**src/rtl/ysyx_22041207_ifu.sv**
```systemverilog
// ---------------------------------------------------------------------------
// ysyx_22041207_ifu -- instruction fetch unit
//
// Owns the architectural fetch PC. It issues one request at a time on a
// valid/ready instruction-memory port. The fetched word is presented to the
// IF/ID register as an inst/pc pair. That pair is held while decode stalls
// (bubble). A redirect loads a new PC, and any response still in flight at
// that moment is thrown away.
//
// Ports
//   clk             clock, all state updates on the rising edge
//   rst             synchronous reset, active high
//   bubble          decode stalled: hold the current inst/pc
//   redirect_valid  control-flow change this cycle
//   redirect_pc     new fetch PC (word aligned, stored unchanged)
//   imem_req_valid  fetch request valid
//   imem_req_ready  memory accepts the request
//   imem_req_addr   fetch address (always the internal fetch PC)
//   imem_resp_valid read data valid, one per accepted request
//   imem_resp_data  instruction word
//   inst            instruction to IF/ID, zero unless inst_valid
//   pc              PC of inst, zero unless inst_valid
//   inst_valid      inst/pc carry a live instruction
// ---------------------------------------------------------------------------
module ysyx_22041207_ifu #(
    parameter int                ADDR_W   = 64,
    parameter logic [ADDR_W-1:0] RESET_PC = 64'h8000_0000
) (
    input  logic              clk,
    input  logic              rst,
    input  logic              bubble,
    input  logic              redirect_valid,
    input  logic [ADDR_W-1:0] redirect_pc,
    output logic              imem_req_valid,
    input  logic              imem_req_ready,
    output logic [ADDR_W-1:0] imem_req_addr,
    input  logic              imem_resp_valid,
    input  logic [31:0]       imem_resp_data,
    output logic [31:0]       inst,
    output logic [ADDR_W-1:0] pc,
    output logic              inst_valid
);

    // REQ     : address on the port, waiting for acceptance
    // WAIT    : request accepted, waiting for its response
    // DISCARD : request accepted but since redirected; drop its response
    // HOLD    : instruction delivered, held until decode takes it
    typedef enum logic [1:0] {
        ST_REQ     = 2'd0,
        ST_WAIT    = 2'd1,
        ST_DISCARD = 2'd2,
        ST_HOLD    = 2'd3
    } state_t;

    state_t            state_r;
    state_t            state_nxt_s;
    logic [ADDR_W-1:0] pc_r;
    logic [ADDR_W-1:0] pc_nxt_s;
    logic [31:0]       inst_r;
    logic [31:0]       inst_nxt_s;
    logic              accept_s;
    logic              hold_s;

    // The handshake completes only when a request is actually being offered.
    assign accept_s = imem_req_valid && imem_req_ready;

    // Next-state, next-PC and next-instruction selection; redirect wins everywhere.
    always_comb begin
        state_nxt_s = state_r;
        pc_nxt_s    = pc_r;
        inst_nxt_s  = inst_r;
        case (state_r)
            ST_REQ: begin
                if (redirect_valid) begin
                    pc_nxt_s = redirect_pc;
                    // The old address may already have been taken by memory.
                    // In that case its response must still be drained.
                    if (accept_s) begin
                        state_nxt_s = ST_DISCARD;
                    end else begin
                        state_nxt_s = ST_REQ;
                    end
                end else if (accept_s) begin
                    state_nxt_s = ST_WAIT;
                end else begin
                    state_nxt_s = ST_REQ;
                end
            end
            ST_WAIT: begin
                if (imem_resp_valid) begin
                    if (redirect_valid) begin
                        // The response belongs to the old path, so it is dropped.
                        pc_nxt_s    = redirect_pc;
                        state_nxt_s = ST_REQ;
                    end else begin
                        inst_nxt_s  = imem_resp_data;
                        state_nxt_s = ST_HOLD;
                    end
                end else if (redirect_valid) begin
                    pc_nxt_s    = redirect_pc;
                    state_nxt_s = ST_DISCARD;
                end else begin
                    state_nxt_s = ST_WAIT;
                end
            end
            ST_DISCARD: begin
                if (redirect_valid) begin
                    pc_nxt_s = redirect_pc;
                end else begin
                    pc_nxt_s = pc_r;
                end
                // Leave only once the stale response has been swallowed.
                // Otherwise two requests could be in flight at once.
                if (imem_resp_valid) begin
                    state_nxt_s = ST_REQ;
                end else begin
                    state_nxt_s = ST_DISCARD;
                end
            end
            ST_HOLD: begin
                if (redirect_valid) begin
                    pc_nxt_s    = redirect_pc;
                    state_nxt_s = ST_REQ;
                end else if (!bubble) begin
                    // Sequential advance; wraps naturally at the top of the space.
                    pc_nxt_s    = pc_r + ADDR_W'(4);
                    state_nxt_s = ST_REQ;
                end else begin
                    state_nxt_s = ST_HOLD;
                end
            end
            default: begin
                state_nxt_s = ST_REQ;
            end
        endcase
    end

    // State, fetch PC and held instruction registers with synchronous reset.
    always_ff @(posedge clk) begin
        if (rst) begin
            state_r <= ST_REQ;
            pc_r    <= RESET_PC;
            inst_r  <= 32'd0;
        end else begin
            state_r <= state_nxt_s;
            pc_r    <= pc_nxt_s;
            inst_r  <= inst_nxt_s;
        end
    end

    // Outputs decode the registered state. Reset forces them quiet in the
    // same cycle, even before the first reset edge has been seen.
    assign hold_s         = (state_r == ST_HOLD) && !rst;
    assign imem_req_valid = (state_r == ST_REQ) && !rst;
    assign imem_req_addr  = pc_r;
    assign inst_valid     = hold_s;
    assign inst           = hold_s ? inst_r : 32'd0;
    assign pc             = hold_s ? pc_r : {ADDR_W{1'b0}};

endmodule

```
**config.mk**
```make
export PLATFORM = ihp-sg13g2
export DESIGN_NAME = ysyx_22041207_ifu
export DESIGN_NICKNAME = d
export VERILOG_FILES = /design/src/rtl/ysyx_22041207_ifu.sv
export SDC_FILE = /design/constraint.sdc
export NUM_CORES = 1
export LEC_CHECK = 0
export ABC_CLOCK_PERIOD_IN_PS = 2800
export BUFFER_PORTS_ARGS = -buffer_cell sg13g2_buf_4
export CORE_MARGIN = 25
export CORE_UTILIZATION = 45
export CTS_CLUSTER_DIAMETER = 120
export DETAILED_ROUTE_END_ITERATION = 8
export PLACE_DENSITY = 0.74
export SYNTH_ARGS = -nofsm -noshare
export SYNTH_HDL_FRONTEND = slang
export SYNTH_SLANG_ARGS = --single-unit
```
**constraint.sdc**
```tcl
create_clock -name clk -period 2.8 [get_ports clk]
set_clock_uncertainty 0.1 [all_clocks]
set_input_delay 0.14 -clock clk [delete_from_list [all_inputs] [get_ports clk]]
set_output_delay 0.14 -clock clk [all_outputs]
set_load 0.02 [all_outputs]
```
# Word level (Yosys, flattened, before mapping)
# Index checks and enable logic that the tools add are counted.
op_classes:
  addsub: 1
  n_eq_ne: 5
  n_mux: 16
  bitwise_logic: 1
  reduce_logical: 8
ops:
  columns: ["cell", "count"]
  rows:
  - ["64-bit two-way mux", 4]
  - ["64-bit one-hot mux with 2 select lines", 1]
  - ["64-bit by 3-bit adder with 64-bit output (second input constant)", 1]
  - ["32-bit two-way mux", 1]
  - ["2-bit two-way mux", 8]
  - ["2-bit one-hot mux with 4 select lines", 1]
  - ["2-bit equality test (second input constant)", 2]
  - ["1-bit logical AND", 3]
  - ["3-bit != test (second input constant)", 1]
  - ["3-bit AND reduction", 1]
  - ["3-bit OR reduction", 1]
  - ["2-bit by 1-bit equality test with 1-bit output (second input constant)", 1]
  - ["2-bit zero test", 1]
  - ["2-bit by 1-bit != test with 1-bit output (second input constant)", 1]
  - ["2-bit AND reduction", 1]
  - ["1-bit zero test", 1]
  - ["1-bit two-way mux", 1]
  - ["1-bit inverter", 1]
word_totals:
  register_bits: 98
  in_bits: 102
  out_inout_bits: 162
  wordCells: 34

# Logic depth before layout (Yosys ltp)
# Gate-level depths: netlist (run 1).
logic_depth:
  depth_word: 6
  mapped_depth: 10
  ltp_nobuf: 6

# Worst setup path after synthesis (run 1)
# Ideal clock, no wire load.
synth_timing:
  kind: "register to register"
  startpoint: "register pc_r[11], in the netlist imem_req_addr[11]"
  endpoint: "register pc_r[63], in the netlist imem_req_addr[63]"
  setup_time_ns: 0.126
  arrival_ns: 1.344
  required_ns: 2.574
  slack_ns: 1.230
  stages_incl_launch_ff: 10
  path_buffers: 3
  period_less_slack_ns: 1.570
  cell_sequence: "dfrbpq_1 buf_8 and4_1 and4_1 buf_2 buf_8 nand4_1 nor4_1 mux2_1 a21oi_1"
synth_via:
  elab_chain_cells: 4
synth_lines:
  columns: ["element", "line", "rtl"]
  rows:
  - ["start, declared", "57", "logic [ADDR_W-1:0] pc_r;"]
  - ["start signal, assigned", "146", "pc_r <= pc_nxt_s;"]
  - ["64-bit by 3-bit adder with 64-bit output", "126", "pc_nxt_s = pc_r + ADDR_W'(4);"]
  - ["64-bit two-way mux", "124", "end else if (!bubble) begin"]
  - ["64-bit two-way mux", "121", "if (redirect_valid) begin"]
  - ["64-bit one-hot mux with 2 select lines", "72", "case (state_r)"]
# Every way passes these cells. The select of a mux whose other input is x is not followed.
# A chain may end at the register's enable or synchronous reset.

# Worst setup path after layout (run 1)
layout_timing:
  startpoint: "register pc_r[15], in the netlist imem_req_addr[15]"
  endpoint: "register pc_r[54], in the netlist imem_req_addr[54]"
# Same word-level chain as after synthesis.

==> results of run 1 <==
==> cell usage in the layout, fill, tap and decap left out, drive strengths merged, types with 7 or more instances in the layout <==
cell type | netlist | layout
a21oi | 75 | 75
a221oi | 21 | 21
and2 | 105 | 105
and3 | 15 | 15
and4 | 10 | 10
buf | 67 | 350
dfrbpq | 98 | 98
dlygate4sd3 | 0 | 98
inv | 13 | 27
nand2 | 114 | 114
nand3 | 26 | 26
nand4 | 20 | 20
nor2 | 62 | 62
nor3 | 40 | 40
nor4 | 7 | 7
o21ai | 52 | 52
tiehi | 1 | 98
xnor2 | 14 | 14
==> final cells by class <==
type / count / area share
Timing Repair Buffer: 431 / 0.331
Multi-Input combinational cell: 596 / 0.312
Sequential cell: 98 / 0.268
Clock buffer: 17 / 0.0418
Tie cell: 98 / 0.0397
Clock inverter: 14 / 0.00425
Inverter: 13 / 0.00395
==> metrics by stage <==
stage	utilization	area, um2
2_1_floorplan	-	11800
3_3_place_gp	0.639	15500
3_5_place_dp	0.639	15500
4_1_cts	0.739	17900
5_1_grt	0.739	17900
6_report	0.739	17900
==> worst reg2reg max path, delay by kind of cell (launching register included) <==
family,cells,stage delay (ns)
AOI/OAI and AO/OA,1,0.12
buffers and inverters,3,0.80
DFF,1,0.25
and+or+nand+nor,4,0.91
==> cells by family (layout without fill, tap and decap cells) <==
| logic type | count (synthesis) | in the layout | synth area share |
|---|---|---|---|
| simple gates | 420 | 420 | 0.335 |
| buf+inv | 80 | 475 | 0.0659 |
| xor+xnor | 20 | 20 | 0.0261 |
| mux | 4 | 4 | 0.00652 |
| other cells | 1 | 98 | 0.000652 |
| flops | 98 | 98 | 0.431 |
| compound gates | 152 | 152 | 0.135 |
==> layer usage <==
layer | wire, um | track usage | vias up
Metal5 | 16 | 0 | -
Metal4 | 1470 | 0.00405 | 3
Metal3 | 14900 | 0.165 | 201
Metal2 | 19400 | 0.288 | 3198
Metal1 | - | - | 3595
==> power by group through the flow <==
stage | clock network [uW] | logic [uW] | registers (uW)
5_1_grt | 1390 | 479 | 2030
3_3_place_gp | 0 | 346 | 2040
3_5_place_dp | 0 | 348 | 2040
6_report | 1320 | 443 | 2030
4_1_cts | 1330 | 441 | 2030
2_1_floorplan | 0 | 135 | 2050
==> how the worst max path moves through the flow <==
| stage | cells past startpoint | endpoint | slack, ns | startpoint |
|---|---|---|---|---|
| after floorplan | 9 | imem_req_addr[63]$_SDFFE_PP0P_ | 1.23 | imem_req_addr[11]$_SDFFE_PP0P_ |
| after global placement | 7 | imem_req_addr[47]$_SDFFE_PP0P_ | 0.76 | imem_req_addr[21]$_SDFFE_PP0P_ |
| after detailed placement | 8 | imem_req_addr[41]$_SDFFE_PP0P_ | 0.69 | imem_req_addr[15]$_SDFFE_PP0P_ |
| after CTS | 8 | pc[32] | 0.49 | state_r[1]$_SDFF_PP0_ |
| after global routing | 8 | pc[24] | 0.32 | state_r[1]$_SDFF_PP0_ |
| final | 8 | imem_req_addr[54]$_SDFFE_PP0P_ | 0.50 | imem_req_addr[15]$_SDFFE_PP0P_ |
==> state kept, by name (all words and copies together), names as in the netlist <==
| name | count |
|---|---|
| imem_req_addr | 64 |
| inst_r | 32 |
| state_r | 2 |
==> flow_summary.json, run 1 <==
{
  "status": "finished, violations left",
  "failed_checks": "fanout limit",
  "clockBufferDepth": 2,
  "ios": 264,
  "synth_common_cells": "nand2_1 (113), and2_1 (105), dfrbpq_1 (98)",
  "setup_slack_ns": 0.498,
  "hold-path-endpoint": "imem_req_addr[26]$_SDFFE_PP0P_",
  "synth.top_cell.area_share": 0.431,
  "post_cts_resize_count": 0,
  "p_comb_frac": 0.117,
  "hpwl_mm": 27.8,
  "seqPwrFrac": 0.535,
  "seqCellArea_mm2": 0.00480,
  "power.density_mw_per_mm2": 211,
  "diodes": 0,
  "critical_path_class": "reg2reg",
  "max_freq_ghz": 0.434,
  "drv_fanout": 1,
  "ys_seq_area_frac": 0.431,
  "total_power_uw": 3790,
  "worst_ep_required_time_ns": 2.88,
  "p_sw_uw": 698,
  "grt_max_degree": 17,
  "mappedNetlistArea_mm2": 0.0111,
  "worst_hold_slack_ns": 0.0223,
  "path_cells": "and4_1 > and4_1 > buf_1 > and2_1 > and4_1 > buf_1 > a221oi_1 > dlygate4sd3_1",
  "route.detailed.drc": 0,
  "via_per_inst": 5.52,
  "min_period_over_period": 0.822,
  "antenna_found_initial": 0,
  "drt_wl_total_mm": 35.8,
  "io_buffers": 263,
  "synth_cell_types": 33,
  "crit_buf_inv": 3,
  "cp_slowest_cell": "dlygate4sd3_1",
  "critPathMaxStageDelay_ns": 0.41,
  "coreArea_mm2": 0.0243,
  "rsz0062_at_grt": "no",
  "worst_setup_path_end_kind": "flop",
  "slew_violations": 0,
  "drive_above_1_share": 0.228,
  "power.internal_uw": 3090,
  "hold_class": "in2reg",
  "start_kind": "flop",
  "cts_tree": "built",
  "relSlewSlack": 0.836,
  "drt_iter0_markers": 480,
  "synth_top_flop_cell": "dfrbpq_1",
  "hold_start": "redirect_pc[26]",
  "die_w_um": 207,
  "crit_fanout": 8,
  "postCtsSetupRepairBufs": 0,
  "grt_pass1_vias": 7080,
  "avgSynthCellArea_um2": 14.4,
  "grt_usage": 0.111,
  "yosysMostFrequentCell": "nand2_1",
  "setup_tns_ns": 0,
  "grt_pass1_wl_mm": 53.0,
  "ctsHoldBuffers": 98,
  "area_delta_synth_final_pct": 61.0,
  "multiInputGateArea_mm2": 0.00559,
  "clock_sinks": 98,
  "rows": 41,
  "via_count": 6997,
  "fin_nets": 1357,
  "insertion_delay_ns": 0.30,
  "setup_violations": 0,
  "n_fill_cell": 1126,
  "ant_nets": 0,
  "drt_pass1_iterations": 5,
  "htreeDepth": 4,
  "ys_seq_elements": 98,
  "die_area_mm2": 0.0430,
  "numCtsBuffers": 17,
  "initial_core_util": 0.459,
  "worstReg2RegEnd": "imem_req_addr[54]$_SDFFE_PP0P_",
  "cap_violations": 0,
  "arrival_ns": 2.38,
  "dp.cells": 1138,
  "path_clk_slew_ns": 0.03,
  "cpMostUsedCell": "and4_1",
  "netlist_instances": 775,
  "r2r_cells": 8,
  "power_frac_clock": 0.348,
  "p_leak_uw": 0.551,
  "place_ws_ns": 0.688,
  "peakVddDrop_mv": 3.02,
  "wl_per_cell_um": 28.2,
  "tapCellCount": 0,
  "yosysWarnings": 1,
  "path_delay_family": "simple AND/OR/NAND/NOR gates",
  "cts-root-buf": "buf_8",
  "min_period_ns": 2.30,
  "gp_congestion": 0.596,
  "layoutNonFillerInstCount": 1267,
  "grt_remaining_overflow": 0,
  "final_hold_viol_count": 0,
  "synth_top_area_cell": "dfrbpq_1",
  "synthTopCellsByArea": "dfrbpq_1 (43%), and2_1 (8.6%), nand2_1 (7.4%)",
  "regToRegSetupSlack_ns": 0.50,
  "hold_depth": 4,
  "p_sw_frac": 0.184,
  "r2r_start": "imem_req_addr[15]$_SDFFE_PP0P_",
  "die_h_um": 207,
  "tightestPinTransition_ns": 0.412
}
Note: power is estimated with default switching activity, not from simulation.
==> run 2, diff against run 1 <==
ABC_CLOCK_PERIOD_IN_PS = 2350   (was 2800)
clock period = 2.35 ns   (was 2.8 ns; I/O delays follow)
==> run 2 against run 1 <==
Net effect: the flow still finishes with violations (fanout limit); register-to-register slack got worse by 0.37 ns; routed wire length is 0.24% higher; worst setup slack got worse by 0.37 ns; flip-flop and latch count unchanged; non-clock buffer count grew 11; count of clock-buffer cells in the layout stayed put; critical path depth unchanged; sequential share of layout area down 0.15 points; via count is 2.0% higher; combinational power is 20% higher; sequential power increased by 19%; cell area is 0.55% higher; critical endpoint unchanged; largest power group unchanged.
==> flow_summary.json, run 2 (synthesized netlist as in run 1, its figures left out) <==
{
  "status": "finished, violations left",
  "failed_checks": "fanout limit",
  "hold_class": "in2reg",
  "path_clk_slew_ns": 0.03,
  "die_h_um": 207,
  "numCtsBuffers": 17,
  "final_area_mm2": 0.0180,
  "largest_reg_flops": 64,
  "arrival_ns": 2.30,
  "worstSetupEndpoint": "imem_req_addr[54]$_SDFFE_PP0P_",
  "setup_violations": 0,
  "critical_path_class": "reg2reg",
  "grt_pass1_wl_mm": 53.8,
  "r2r_start": "imem_req_addr[20]$_SDFFE_PP0P_",
  "rsz0062_at_grt": "no",
  "clockBufferDepth": 2,
  "mostFrequentLayoutCells": "buf_4 (263), nand2_1 (113), and2_1 (105), dlygate4sd3_1 (100)",
  "regToRegSetupSlack_ns": 0.13,
  "tapCellCount": 0,
  "power.density_mw_per_mm2": 251,
  "ant_nets": 0,
  "slew_violations": 0,
  "cts-root-buf": "buf_8",
  "relSlewSlack": 0.827,
  "tightestPinTransition_ns": 0.435,
  "htreeDepth": 4,
  "p_leak_uw": 0.550,
  "via_count": 7140,
  "drv_fanout": 1,
  "r2r_cells": 8,
  "use_metal4": 0.00892,
  "antenna_found_initial": 0,
  "cts_tree": "built",
  "via_per_inst": 5.59,
  "cp_slowest_cell": "dlygate4sd3_1",
  "grt_max_degree": 17,
  "io_buffers": 263,
  "drt_pass1_iterations": 5,
  "post_cts_resize_count": 0,
  "diodes": 0,
  "fin_nets": 1368,
  "drive_above_1_share": 0.226,
  "cpMostUsedCell": "buf_1",
  "min_period_ns": 2.22,
  "wl_per_cell_um": 28.1,
  "final_hold_viol_count": 0,
  "grt_usage": 0.111,
  "worst_ep_required_time_ns": 2.43,
  "drt_iter0_markers": 491,
  "die_w_um": 207,
  "startpoint": "imem_req_addr[20]$_SDFFE_PP0P_",
  "clock_sinks": 98,
  "setup_tns_ns": 0,
  "crit_fanout": 8,
  "start_kind": "flop",
  "worst_setup_path_end_kind": "flop",
  "ios": 264,
  "rows": 41,
  "coreArea_mm2": 0.0243,
  "critPathMaxStageDelay_ns": 0.40,
  "grt_remaining_overflow": 0,
  "max_freq_ghz": 0.451,
  "drt_wl_total_mm": 35.9,
  "initial_core_util": 0.459,
  "placed_cell_area_mm2": 0.0155,
  "grtUsagemetal2": 0.287,
  "worstReg2RegEnd": "imem_req_addr[54]$_SDFFE_PP0P_",
  "n_fill_cell": 1103,
  "grt.busiest_layer": "Metal2",
  "hpwl_mm": 27.8,
  "route.detailed.drc": 0,
  "peakVddDrop_mv": 5.68,
  "insertion_delay_ns": 0.30,
  "min_period_over_period": 0.944,
  "cap_violations": 0,
  "grt_pass1_vias": 7309,
  "final_common_cell": "buf_4",
  "die_area_mm2": 0.0430,
  "area_delta_synth_final_pct": 61.9,
  "gp_congestion": 0.592,
  "path_cells": "nand4_1 > nor4_2 > and4_1 > buf_1 > buf_1 > nand2_1 > a221oi_1 > dlygate4sd3_1",
  "grt_use_metal3": 0.163
}
run 2: final cells by class:
| type | count | area [um2] | share of cell area |
|---|---|---|---|
| clock buffers | 17 | 749 | 0.0416 |
| clock inverters | 14 | 76.2 | 0.00423 |
| inverters | 13 | 70.8 | 0.00393 |
| multi-input cells | 596 | 5590 | 0.310 |
| flip-flops and latches | 98 | 4800 | 0.266 |
| tie cells | 98 | 711 | 0.0395 |
| repair buffers | 442 | 6030 | 0.334 |
run 2: worst min-delay path by stage:
stage                                 startpoint                             end  cells after the start
after floorplan                imem_resp_data[0]          inst_r[0]$_SDFFE_PP0P_                      2
after global placement    inst_r[2]$_SDFFE_PP0P_          inst_r[2]$_SDFFE_PP0P_                      2
after detailed placement  inst_r[2]$_SDFFE_PP0P_          inst_r[2]$_SDFFE_PP0P_                      2
after CTS                        imem_resp_valid           state_r[1]$_SDFF_PP0_                      5
after global routing                         rst   imem_req_addr[8]$_SDFFE_PP0P_                      3
final                                        rst  imem_req_addr[36]$_SDFFE_PP0P_                      3
run 2: timing repair:
item,in CTS,in global routing
hold endpoints to repair,98,0
setup endpoints to repair,0,1
hold buffers,100,0
setup buffers,0,3
run 2: per-stage QoR:
stage                     instances  utilization  worst slack (ns)  hold WS [ns]  power [uW]
after detailed placement       1144        0.641             0.289         0.190        2850
after CTS                      1275        0.742            0.0717        0.0149        4530
after global routing           1278        0.743            0.0511        0.0417        4660
after global placement         1144        0.641             0.374         0.185        2840
final                          1278        0.743             0.132        0.0399        4520
after floorplan                 872            -             0.780         0.123        2610
run 2: routing by layer:
metal / wire [um] / share of wire
Metal5: 16 / 0.00045
Metal4: 1580 / 0.044
Metal3: 14900 / 0.41
Metal2: 19400 / 0.54
run 2: power by group:
group	internal (uW)	switching, uW	total (uW)
clock	1040	533	1570
combinational	298	232	530
sequential	2340	71.5	2420
total	3680	836	4520
run 2: critical path: cells and delay by family, from the launching register on:
| kind | cells | cell delay, ns |
|---|---|---|
| AOI/OAI and AO/OA | 1 | 0.14 |
| buffers and inverters | 3 | 0.74 |
| DFF | 1 | 0.24 |
| and+or+nand+nor | 4 | 0.88 |
==> run 3, diff against run 2 <==
ABC_AREA = 1   (was not set)
PLACE_DENSITY = 0.73   (was 0.74)
==> run 3 against run 2 <==
Net effect: the flow finishes with violations (fanout limit, setup timing); first-iteration DRC count is 25% higher; maximum frequency down 12%; cell area up 5.3%; power up 1.4%; utilization up 0.45 points; worst hold slack worse by 0.025 ns; register-to-register slack got worse by 0.31 ns; worst setup slack worse by 0.31 ns; sequential share of layout area fell by 1.3 points; via count grew 11%.
==> flow_summary.json, run 3 <==
{
  "status": "finished, violations left",
  "failed_checks": "fanout limit, setup timing",
  "initial_core_util": 0.457,
  "synth_top_area_cell": "dfrbpq_1",
  "synth.top_cell.area_share": 0.414,
  "clock_sinks": 98,
  "yosysWarnings": 1,
  "die_w_um": 210,
  "worst_setup_path_end_kind": "flop",
  "avgSynthCellArea_um2": 13.2,
  "cts-root-buf": "buf_8",
  "synth_common_cells": "inv_1 (121), nor2_1 (118), o21ai_1 (109)",
  "coreArea_mm2": 0.0254,
  "multiInputGateArea_mm2": 0.00569,
  "p_leak_uw": 0.561,
  "final_common_cell": "buf_4",
  "io_buffers": 263,
  "hold_depth": 4,
  "cp_slowest_cell": "nand4_1",
  "hpwl_mm": 29.7,
  "drt_pass1_iterations": 5,
  "ios": 264,
  "total_power_uw": 4580,
  "drt_iter0_markers": 612,
  "drive_above_1_share": 0.250,
  "diodes": 0,
  "largest_reg_flops": 64,
  "final_area_mm2": 0.0190,
  "ys_seq_area_frac": 0.414,
  "relSlewSlack": 0.857,
  "max_freq_ghz": 0.396,
  "synth_cell_types": 30,
  "slew_violations": 0,
  "route.detailed.drc": 0,
  "die_area_mm2": 0.0443,
  "area_delta_synth_final_pct": 63.7,
  "cap_violations": 0,
  "netlist_instances": 879,
  "tapCellCount": 0,
  "drt_wl_total_mm": 39.2,
  "setup_violations": 21,
  "seqCellArea_mm2": 0.00481,
  "htreeDepth": 4,
  "ant_nets": 0,
  "fin_nets": 1524,
  "place_ws_ns": -0.214,
  "rows": 42,
  "critical_path_class": "reg2reg",
  "ys_seq_elements": 98,
  "grt_remaining_overflow": 0,
  "worst_hold_slack_ns": 0.0151,
  "tightestPinTransition_ns": 0.360,
  "r2r_cells": 18,
  "crit_fanout": 4,
  "mappedNetlistArea_mm2": 0.0116,
  "grt_usage": 0.114,
  "synth_top_flop_cell": "dfrbpq_1",
  "yosysMostFrequentCell": "inv_1",
  "via_per_inst": 5.50,
  "grt_pass1_wl_mm": 57.8,
  "mostFrequentLayoutCells": "buf_4 (263), inv_1 (132), buf_1 (127), nor2_1 (113), o21ai_1 (109)",
  "power.density_mw_per_mm2": 241,
  "grt_pass1_vias": 7816,
  "arrival_ns": 2.60,
  "start_kind": "flop",
  "drv_fanout": 1,
  "synthTopCellsByArea": "dfrbpq_1 (41%), o21ai_1 (8.5%), a21oi_1 (7.8%)",
  "final_hold_viol_count": 0,
  "insertion_delay_ns": 0.30,
  "critPathMaxStageDelay_ns": 0.21,
  "setup_slack_ns": -0.173,
  "path_cells": "nand3_1 > nor3_2 > nand4_1 > buf_2 > nor3_2 > nand4_1 > nor3_2 > nand4_1 > buf_2 > buf_2 > nor2_2 > nand4_1 > buf_2 > nor2_2 > nand4_1 > o21ai_1 > a21oi_1 > nor3_2",
  "rsz0062_at_grt": "yes",
  "path_clk_slew_ns": 0.03,
  "min_period_ns": 2.52,
  "via_count": 7894,
  "min_period_over_period": 1.07,
  "clockBufferDepth": 2,
  "n_fill_cell": 1172,
  "cts_tree": "built",
  "post-route-util": 0.748,
  "placed_cell_area_mm2": 0.0162,
  "wl_per_cell_um": 27.3,
  "worst_ep_required_time_ns": 2.42,
  "antenna_found_initial": 0,
  "numCtsBuffers": 17,
  "hold_class": "in2reg",
  "grt_max_degree": 17,
  "gp_congestion": 0.577,
  "die_h_um": 210,
  "peakVddDrop_mv": 7.06,
  "cpMostUsedCell": "nand4_1"
}
==> run 3: cell count changes after synthesis, sizes merged, moves of 15 or more <==
cell	delta
a21o	+27
and2	-103
nor2	+62
and3	-15
o21ai	+57
nand2	-17
a21oi	+27
inv	+109
==> run 3: area by class of cell <==
| type | count | share of cell area |
|---|---|---|
| repair buffers | 488 | 0.330 |
| multi-input cells | 597 | 0.300 |
| flip-flops and latches | 98 | 0.253 |
| clock buffers | 17 | 0.0395 |
| tie cells | 98 | 0.0375 |
| inverters | 122 | 0.0358 |
| clock inverters | 14 | 0.00402 |
==> run 3: layer usage <==
metal	routed length, um	part of all wire	vias up	GRT usage
Metal5	72	0.0018	-	0.000781
Metal4	1960	0.050	4	0.00530
Metal3	15900	0.41	266	0.164
Metal2	21300	0.54	3659	0.302
Metal1	-	-	3965	-
==> run 3: final timing paths <==
path                                 startpoint                              to  slack (ns)
setup / recovery  imem_req_addr[4]$_SDFFE_PP0P_  imem_req_addr[45]$_SDFFE_PP0P_       -0.17
hold / removal                  redirect_pc[35]  imem_req_addr[35]$_SDFFE_PP0P_        0.02
setup reg to reg  imem_req_addr[4]$_SDFFE_PP0P_  imem_req_addr[45]$_SDFFE_PP0P_       -0.17
hold reg to reg         inst_r[20]$_SDFFE_PP0P_         inst_r[20]$_SDFFE_PP0P_        0.19
==> run 3: report_power, final <==
part           internal (uW)  switching [uW]
Combinational            302             279
Clock                   1040             545
Sequential              2350            63.9
Total                   3690             887
==> run 3: kinds of logic after synthesis <==
family                 after synthesis  share of synthesized area
buffers and inverters              183                      0.110
AND/OR/NAND/NOR                    315                      0.225
AO/OA/AOI/OAI                      260                      0.223
XOR/XNOR                            22                     0.0276
flip-flops                          98                      0.414
other                                1                   0.000626
==> run 3: through the flow <==
step | TNS (ns) | instances
6_report | -1.74 | 1434
3_3_place_gp | -0.169 | 1273
2_1_floorplan | 0 | 976
4_1_cts | -0.0116 | 1414
5_1_grt | -6.01 | 1434
3_5_place_dp | -1.21 | 1273
==> run 3: worst max-delay path, delay by kind of cell, from the launching register on <==
kind / cells / cell delay, ns
simple gates: 12 / 1.46
buf+inv: 4 / 0.43
flops: 1 / 0.20
compound gates: 2 / 0.20
==> run 3: timing repair <==
action	CTS	global route
resized for setup	8	44
hold buffers	82	0
endpoints found under the hold margin	78	0
pin swaps	1	26
setup buffers	28	26
setup endpoints to repair	16	33
